==> config.mk <==
export PLATFORM = asap7
export DESIGN_NAME = pa_dst_writer_flat
export DESIGN_NICKNAME = d
export VERILOG_FILES = /design/src/rtl/pa_dst_writer_if.sv /design/src/rtl/pa_dst_writer.sv /design/src/flat_wrapper.sv
export SDC_FILE = /design/constraint.sdc
export NUM_CORES = 2
export LEC_CHECK = 0
export ABC_AREA = 1
export CAP_MARGIN = 25
export CELL_PAD_IN_SITES_DETAIL_PLACEMENT = 1
export CELL_PAD_IN_SITES_GLOBAL_PLACEMENT = 1
export CORE_ASPECT_RATIO = 1.4
export CORE_MARGIN = 3
export CORE_UTILIZATION = 42
export CORNER = WC
export DETAILED_ROUTE_END_ITERATION = 7
export DONT_BUFFER_PORTS = 1
export PLACE_DENSITY = 0.77
export SLEW_MARGIN = 20
export SYNTH_ARGS = -nofsm -noshare
export SYNTH_HDL_FRONTEND = slang
export SYNTH_SLANG_ARGS = --single-unit
==> constraint.sdc <==
# times in ps, capacitances in fF
create_clock -name clk -period 2420 [get_ports clk]
set_clock_uncertainty 20 [all_clocks]
set_input_delay 242 -clock clk [delete_from_list [all_inputs] [get_ports clk]]
set_output_delay 242 -clock clk [all_outputs]
set_load 1 [all_outputs]
==> src/rtl/pa_dst_writer_if.sv <==
// Bus bundle for the destination writer: result-word handshake from the
// processing array plus the request/grant memory write port.
interface pa_dst_writer_if #(
  parameter int ADDR_W = 16
);
  logic              in_rdy;
  logic              in_acq;
  logic [31:0]       in_data;
  logic              mem_wr_req;
  logic              mem_wr_gnt;
  logic [ADDR_W-1:0] mem_wr_addr;
  logic [31:0]       mem_wr_data;
  logic [3:0]        mem_wr_be;

  // Writer side: consumes result words, drives memory writes.
  modport slave (
    input  in_rdy, in_data, mem_wr_gnt,
    output in_acq, mem_wr_req, mem_wr_addr, mem_wr_data, mem_wr_be
  );

  // Environment side: supplies result words, grants memory writes.
  modport master (
    output in_rdy, in_data, mem_wr_gnt,
    input  in_acq, mem_wr_req, mem_wr_addr, mem_wr_data, mem_wr_be
  );
endinterface

==> src/rtl/pa_dst_writer.sv <==
// Output write-back stage: buffers packed 4x8-bit result words in a small
// FIFO and writes them row-major to memory with per-row tail byte enables.
module pa_dst_writer #(
  parameter int ADDR_W     = 16,
  parameter int FIFO_DEPTH = 4
) (
  input  logic                 clk,
  input  logic                 rst_n,
  input  logic                 start,
  input  logic [ADDR_W-1:0]    base_addr,
  input  logic [31:0]          lhs_rows,
  input  logic [31:0]          rhs_rows,
  pa_dst_writer_if.slave       bus,
  output logic                 busy,
  output logic                 done
);

  localparam int PTR_W = $clog2(FIFO_DEPTH);

  typedef enum logic [1:0] {IDLE, RUN, DRAIN, DONE} state_t;

  state_t state_q, state_d;

  logic [ADDR_W-1:0] base_q;
  logic [ADDR_W-1:0] addr_ofs_q;
  logic [31:0]       wpr_q, total_q, acc_cnt_q, wr_cnt_q, col_q;
  logic [1:0]        rem_q;

  logic [31:0]       fifo_mem [FIFO_DEPTH];
  logic [PTR_W:0]    wr_ptr_q, rd_ptr_q;

  logic        fifo_empty, fifo_full, push, pop, last_col, zero_dims;
  logic [31:0] wpr_in, total_in;
  logic [3:0]  tail_be;

  assign wpr_in    = (rhs_rows + 32'd3) >> 2;
  assign total_in  = lhs_rows * wpr_in;
  assign zero_dims = (lhs_rows == 32'd0) || (rhs_rows == 32'd0);

  assign fifo_empty = (wr_ptr_q == rd_ptr_q);
  assign fifo_full  = (wr_ptr_q[PTR_W] != rd_ptr_q[PTR_W]) &&
                      (wr_ptr_q[PTR_W-1:0] == rd_ptr_q[PTR_W-1:0]);

  assign bus.in_acq = (state_q == RUN) && !fifo_full && (acc_cnt_q < total_q);
  assign push       = bus.in_rdy && bus.in_acq;
  assign pop        = bus.mem_wr_req && bus.mem_wr_gnt;

  assign last_col = (col_q == wpr_q - 32'd1);

  // Tail byte-enable for the last word of a row when channels are not a multiple of 4.
  always_comb begin
    tail_be = 4'hF;
    case (rem_q)
      2'd1:    tail_be = 4'h1;
      2'd2:    tail_be = 4'h3;
      2'd3:    tail_be = 4'h7;
      default: tail_be = 4'hF;
    endcase
  end

  // The running offset equals row*wpr + col because col never exceeds wpr-1,
  // so a single incrementer replaces the multiply; outputs idle at zero.
  assign bus.mem_wr_req  = !fifo_empty;
  assign bus.mem_wr_addr = fifo_empty ? '0 : (base_q + addr_ofs_q);
  assign bus.mem_wr_data = fifo_empty ? 32'h0 : fifo_mem[rd_ptr_q[PTR_W-1:0]];
  assign bus.mem_wr_be   = fifo_empty ? 4'h0 : (last_col ? tail_be : 4'hF);

  assign busy = (state_q != IDLE);
  assign done = (state_q == DONE);

  // State register.
  always_ff @(posedge clk or negedge rst_n) begin
    if (!rst_n) state_q <= IDLE;
    else        state_q <= state_d;
  end

  // Next-state: the jump to DONE is taken on the edge of the last write.
  always_comb begin
    state_d = state_q;
    case (state_q)
      IDLE: begin
        if (start) state_d = zero_dims ? DONE : RUN;
      end
      RUN, DRAIN: begin
        if ((acc_cnt_q == total_q) &&
            ((wr_cnt_q == total_q) || (pop && (wr_cnt_q + 32'd1 == total_q))))
          state_d = DONE;
        else if ((state_q == RUN) && (acc_cnt_q == total_q))
          state_d = DRAIN;
      end
      DONE:    state_d = IDLE;
      default: state_d = IDLE;
    endcase
  end

  // Job configuration, latched only when a start is accepted in IDLE.
  always_ff @(posedge clk or negedge rst_n) begin
    if (!rst_n) begin
      base_q  <= '0;
      wpr_q   <= 32'd0;
      total_q <= 32'd0;
      rem_q   <= 2'd0;
    end else if ((state_q == IDLE) && start) begin
      base_q  <= base_addr;
      wpr_q   <= wpr_in;
      total_q <= total_in;
      rem_q   <= rhs_rows[1:0];
    end
  end

  // Accepted/written counters and the row-position tracking for addresses.
  always_ff @(posedge clk or negedge rst_n) begin
    if (!rst_n) begin
      acc_cnt_q  <= 32'd0;
      wr_cnt_q   <= 32'd0;
      col_q      <= 32'd0;
      addr_ofs_q <= '0;
    end else if ((state_q == IDLE) && start) begin
      acc_cnt_q  <= 32'd0;
      wr_cnt_q   <= 32'd0;
      col_q      <= 32'd0;
      addr_ofs_q <= '0;
    end else begin
      if (push) acc_cnt_q <= acc_cnt_q + 32'd1;
      if (pop) begin
        wr_cnt_q   <= wr_cnt_q + 32'd1;
        addr_ofs_q <= addr_ofs_q + 1'b1;
        col_q      <= last_col ? 32'd0 : col_q + 32'd1;
      end
    end
  end

  // FIFO pointers; reset discards any buffered words.
  always_ff @(posedge clk or negedge rst_n) begin
    if (!rst_n) begin
      wr_ptr_q <= '0;
      rd_ptr_q <= '0;
    end else begin
      if (push) wr_ptr_q <= wr_ptr_q + 1'b1;
      if (pop)  rd_ptr_q <= rd_ptr_q + 1'b1;
    end
  end

  // FIFO storage; contents are only visible through valid pointers.
  always_ff @(posedge clk) begin
    if (push) fifo_mem[wr_ptr_q[PTR_W-1:0]] <= bus.in_data;
  end

endmodule

==> src/flat_wrapper.sv <==
// flat-port wrapper written by rule: the top's interface ports become plain ports
module pa_dst_writer_flat 
#(
  parameter int ADDR_W     = 16,
  parameter int FIFO_DEPTH = 4
)
  (clk, rst_n, start, base_addr, lhs_rows, rhs_rows, busy, done, bus_in_rdy, bus_in_data, bus_mem_wr_gnt, bus_in_acq, bus_mem_wr_req, bus_mem_wr_addr, bus_mem_wr_data, bus_mem_wr_be);
  pa_dst_writer_if #(.ADDR_W(ADDR_W)) bus_i ();
  input  logic clk;
  input  logic rst_n;
  input  logic start;
  input  logic [ADDR_W-1:0] base_addr;
  input  logic [31:0] lhs_rows;
  input  logic [31:0] rhs_rows;
  output logic busy;
  output logic done;
  input wire logic [$bits(bus_i.in_rdy)-1:0] bus_in_rdy;
  input wire logic [$bits(bus_i.in_data)-1:0] bus_in_data;
  input wire logic [$bits(bus_i.mem_wr_gnt)-1:0] bus_mem_wr_gnt;
  output wire logic [$bits(bus_i.in_acq)-1:0] bus_in_acq;
  output wire logic [$bits(bus_i.mem_wr_req)-1:0] bus_mem_wr_req;
  output wire logic [$bits(bus_i.mem_wr_addr)-1:0] bus_mem_wr_addr;
  output wire logic [$bits(bus_i.mem_wr_data)-1:0] bus_mem_wr_data;
  output wire logic [$bits(bus_i.mem_wr_be)-1:0] bus_mem_wr_be;
  assign bus_i.in_rdy = bus_in_rdy;
  assign bus_i.in_data = bus_in_data;
  assign bus_i.mem_wr_gnt = bus_mem_wr_gnt;
  assign bus_in_acq = bus_i.in_acq;
  assign bus_mem_wr_req = bus_i.mem_wr_req;
  assign bus_mem_wr_addr = bus_i.mem_wr_addr;
  assign bus_mem_wr_data = bus_i.mem_wr_data;
  assign bus_mem_wr_be = bus_i.mem_wr_be;
  pa_dst_writer #(.ADDR_W(ADDR_W), .FIFO_DEPTH(FIFO_DEPTH)) u_core (.clk(clk), .rst_n(rst_n), .start(start), .base_addr(base_addr), .lhs_rows(lhs_rows), .rhs_rows(rhs_rows), .bus(bus_i), .busy(busy), .done(done));
endmodule
# == After elaboration in Yosys (flattened, before gate mapping) ==
# Memory sizes are Yosys's and may differ from the RTL's.
# Cells that the tools add are included.
# word_totals
input_bits,117
out_inout_bits,56
register_bits,200
wordCells,80
ram_bits,128
memories,1
# memory_table
name,words,word_bits,read_ports,rd_ports_with_merged_regs,write_ports,line,text
u_core.fifo_mem,4,32,1,0,1,pa_dst_writer.sv:29,logic [31:0] fifo_mem [FIFO_DEPTH];
# op_classes
order_cmp,1
add_sub_neg,9
mux,21
n_reduce_logical,21
mul,1
eq_ne,15
# op_table
cell,n
32-bit 2-to-1 mux,8
32-bit == test,4
"32-bit by 1-bit adder with 32-bit output, second input constant",3
32-bit logical NOT,2
16-bit 2-to-1 mux,3
"32-bit by 2-bit adder with 32-bit output, second input constant",1
32-bit less-than comparator,1
32-bit by 30-bit multiplier with 32-bit output,1
"30-bit by 1-bit subtractor with 31-bit output, second input constant",1
"16-bit by 1-bit adder with 16-bit output, second input constant",1
16-bit adder,1
4-bit one-hot mux with 3 select lines,1
1-bit logical AND,9
"2-bit == test, second input constant",4
2-bit 2-to-1 mux,4
4-bit 2-to-1 mux,2
"3-bit by 1-bit adder with 3-bit output, second input constant",2
2-bit one-hot mux with 3 select lines,1
2-bit nonzero test,3
"2-bit by 1-bit == test with 1-bit output, second input constant",2
3-bit == test,1
"3-bit by 1-bit inequality test with 1-bit output, second input constant",1
2-bit == test,1
1-bit logical NOT,2
other kinds (7),9

# == Logic depth before layout (Yosys ltp) ==
# logic_depth
depth_word,8
depth_mapped,42
ltp_nobuf,40

# == Least setup slack after synthesis ==
# No wires, ideal clock.
# synth_path
path_kind,input to register
startpoint,input port rhs_rows[1]
endpoint,register u_core.total_q[31]
path_slack_ps,505.8
n_path_buf,2
required_time_ps,2361.3
arrival_ps,1855.5
setup_ps,38.7
stages,39
path_cell_list,NOR2x1 -> INVx1 -> NAND2x1 -> NOR2x1 -> AND3x1 -> BUFx3 -> AND3x4 -> AND3x1 -> XOR2x2 -> BUFx2 -> NAND2x1 -> FAx1 -> FAx1 -> INVx1 -> FAx1 -> INVx1 -> FAx1 -> FAx1 -> [3 not listed] -> FAx1 -> INVx1 -> FAx1 -> XOR2x2 -> XOR2x2 -> XOR2x2 -> XOR2x2 -> XOR2x2 -> XNOR2x2 -> XOR2x2 -> XOR2x2 -> INVx1 -> OAI21x1 -> INVx1 -> OAI21x1 -> AOI21x1 -> NOR2x1 -> OAI21x1
# synth_between
elab_chain_cells,2
# synth_rtl
element,line,text
"start, declared",flat_wrapper.sv:14,input logic [31:0] rhs_rows;
32-bit by 2-bit adder with 32-bit output,pa_dst_writer.sv:36,assign wpr_in = (rhs_rows + 32'd3) >> 2;
32-bit by 30-bit multiplier with 32-bit output,pa_dst_writer.sv:37,assign total_in = lhs_rows * wpr_in;
"end signal, assigned",pa_dst_writer.sv:106,total_q <= total_in;
"end, declared",pa_dst_writer.sv:26,"logic [31:0] wpr_q, total_q, acc_cnt_q, wr_cnt_q, col_q;"
# No other way between the ends.
# A chain may end at the register's enable or synchronous reset.

# == Worst setup path in the final report ==
# Same ends and word-level chain as after synthesis.

==> impl_metrics.env <==
export IMPL_grt_pass1_vias=35540
export IMPL_status="finished, final reports clean"
export IMPL_end_kind="register"
export IMPL_drive_above_1_share_pct=21.07
export IMPL_setup_viol=0
export IMPL_synth_area_um2=531.5
export IMPL_grt_start_max_net_pins=109
export IMPL_crit_arrival_ps=2078
export IMPL_synth_main_ff_cell="DFFASRHQNx1"
export IMPL_ys_async_sr_fraction_pct=60.98
export IMPL_cts_resized=0
export IMPL_cpMostUsedCell="INVx1"
export IMPL_fmax_mhz=497.0
export IMPL_cts_tree="built"
export IMPL_relSlewSlack_pct=22.61
export IMPL_num_rows=155
export IMPL_cts_max_path_buffers=3
export IMPL_die_x_um=36.06
export IMPL_nets=5173
export IMPL_overflow=0
export IMPL_core_mm2=0.001257
export IMPL_cp_required_ps=2486
export IMPL_crit_fanout=9
export IMPL_clkTransAtPathRegs_ps=28
export IMPL_synthDistinctLibCells=41
export IMPL_drt_wl_total_um=13260
export IMPL_synthCells=4604
export IMPL_ys_ff_latch=328
export IMPL_drv_slew=0
export IMPL_io_pins=173
export IMPL_yosysSeqAreaShare_pct=21.29
export IMPL_cts_hold_buf=0
export IMPL_n_antenna_cell=0
export IMPL_clk_latency_ps=132
export IMPL_vias=36000
export IMPL_start_kind="primary input"
export IMPL_gp_congestion=0.6229
export IMPL_portBuffers=0
export IMPL_period_share_pct=83.14
export IMPL_postCtsSetupBuffers=0
export IMPL_grt_pass1_wl_um=19970
export IMPL_numCtsBuffers=19
export IMPL_reg2reg_setup_slack_ps=1270
export IMPL_worst_setup_path_type="in -> reg"
export IMPL_wl_per_cell_um=2.620
export IMPL_synth_area_leaders="FAx1 (15%), DFFASRHQNx1 (14%), INVx1 (8.8%), NOR2x1 (8.6%), XOR2x2 (8.4%)"
export IMPL_ant_nets=0
export IMPL_max_cap_viol_count=0
export IMPL_drcViolationCount=0
export IMPL_hp_class="in -> async"
export IMPL_track_usage_pct=9.038
export IMPL_dp_hpwl_um=10720
export IMPL_regToRegStartpoint="u_core.wpr_q[2]$_DFFE_PN0P_"
export IMPL_synth_top_area_share_pct=15.25
export IMPL_slowest_stage="AND3x1"
export IMPL_h_tree_depth=1
export IMPL_yosys_warnings=1
export IMPL_drt_initial_drc_count=761
export IMPL_period_needed_ps=2012
export IMPL_cpPeakStageDelay_ps=93
export IMPL_postSynthAreaPerCell_um2=0.1154
export IMPL_numClockSinks=328
export IMPL_setup_tns_ps=0
export IMPL_dr_pass1_iters=4
export IMPL_synth_top_area_cell="FAx1"
export IMPL_viasPerCell=7.116
export IMPL_worst_slew_pin_slew_ps=247.6
export IMPL_finalHoldViolCount=0
export IMPL_clockRootBuffer="BUFx8"
export IMPL_startpoint="rhs_rows[1]"
export IMPL_rsz0062_at_grt="false"
export IMPL_area_delta_synth_final_pct=3.169
export IMPL_initial_core_util_pct=42.30
export IMPL_die_h_um=48.09
export IMPL_fp_dieArea_mm2=0.001734
## area by class of cell
class	instances	area [um^2]
Timing Repair Buffer	41	4.520
Tie cell	200	8.748
Clock inverter	9	1.210
Inverter	1066	46.73
Clock buffer	24	6.430
Tap cell	388	11.31
Multi-Input combinational cell	3003	356.2
Sequential cell	328	113.1
Fill cell	8378	708.2
## final timing paths
path / cells after the start / to
max in group asynchronous: 2 / u_core.total_q[23]$_DFFE_PN0P_
max: 40 / u_core.total_q[31]$_DFFE_PN0P_
max reg2reg: 23 / u_core.col_q[20]$_DFFE_PN0P_
min in group clk: 1 / u_core.wr_cnt_q[20]$_DFFE_PN0P_
min: 0 / u_core.base_q[1]$_DFFE_PN0P_
min reg2reg: 1 / u_core.wr_cnt_q[20]$_DFFE_PN0P_
## synthesized netlist by cell type, drive strengths merged, types with 47 or more instances
cell,count
AOI21,102
FA,397
NOR2,526
DFFHQN,128
BUF,206
AND3,192
OAI21,97
AND2,400
OA21,74
INV,1066
DFFASRHQN,200
AO21,358
XNOR2,79
XOR2,279
NAND2,226
NAND3,47
## routing by layer
layer  vias up  global-route usage (%)  wire length [um]
M2       21100                   17.38              4175
M5           0                   1.846               406
M7           -                       0                 0
M6           0                       0                 0
M3        1787                   20.96              7236
M4         175                   3.222              1436
M1       12940                       -                 -
## cells in the final DEF, fill, tap and decap left out, drive strengths merged
| cell type | count |
|---|---|
| OA21 | 74 |
| OR4 | 8 |
| TIEHI | 200 |
| OAI22 | 2 |
| OR2 | 11 |
| AOI22 | 6 |
| XNOR2 | 79 |
| DFFHQN | 128 |
| BUF | 65 |
| AO21 | 358 |
| INV | 1073 |
| AOI221 | 4 |
| AND4 | 22 |
| NOR2 | 526 |
| NAND2 | 226 |
| MAJ | 14 |
| AOI21 | 102 |
| OR3 | 32 |
| AO22 | 37 |
| CKINVDC | 2 |
| FA | 397 |
| AOI211 | 6 |
| DFFASRHQN | 200 |
| AND3 | 192 |
| AO32 | 14 |
| AO221 | 10 |
| AND2 | 400 |
| OR5 | 6 |
| AND5 | 16 |
| NAND3 | 47 |
| OAI21 | 97 |
| OA211 | 16 |
| XOR2 | 279 |
| NOR3 | 22 |
## metrics by stage
stage / util (%) / cell area, um^2 / std cells / hold WS, ps / setup slack, ps
after floorplan: - / 540.2 / 4803 / 66.65 / 505.8
after global placement: 42.89 / 539.0 / 5019 / 74.71 / 298.3
after detailed placement: 42.95 / 539.6 / 5022 / 74.25 / 276.4
after CTS: 43.55 / 547.3 / 5055 / 54.83 / 407.7
after global routing: 43.64 / 548.3 / 5059 / 49.51 / 318.8
final: 43.64 / 548.3 / 5059 / 60.39 / 408.1
## cell families (layout without fill, tap and decap cells)
family | count (synthesis) | count (layout) | share of synthesized area [%]
adder cells (fa/ha/maj) | 411 | 411 | 15.59
buffers and inverters | 1272 | 1140 | 11.68
AND/OR/NAND/NOR | 1508 | 1508 | 26.53
XOR/XNOR | 358 | 358 | 10.80
other | 1 | 200 | 0.008230
flip-flops | 328 | 328 | 21.29
AO/OA/AOI/OAI | 726 | 726 | 14.10
## critical path, delay by kind of cell
kind	cells	cell delay (ps)
AOI/OAI and AO/OA	4	80
adders and majority gates	8	533
xor gates and xnor gates	8	399
and+or+nand+nor	8	408
buffers and inverters	12	407
## state kept, by name, summed over array words and instances (netlist names), 16 cells and up
signal             cells
u_core.base_q         16
u_core.total_q        32
u_core.wr_cnt_q       32
u_core.fifo_mem      128
u_core.addr_ofs_q     16
u_core.col_q          32
u_core.wpr_q          30
u_core.acc_cnt_q      32
Power is not shown: default switching activity piles up to over one toggle a cycle in this logic, so the estimate is an artifact.
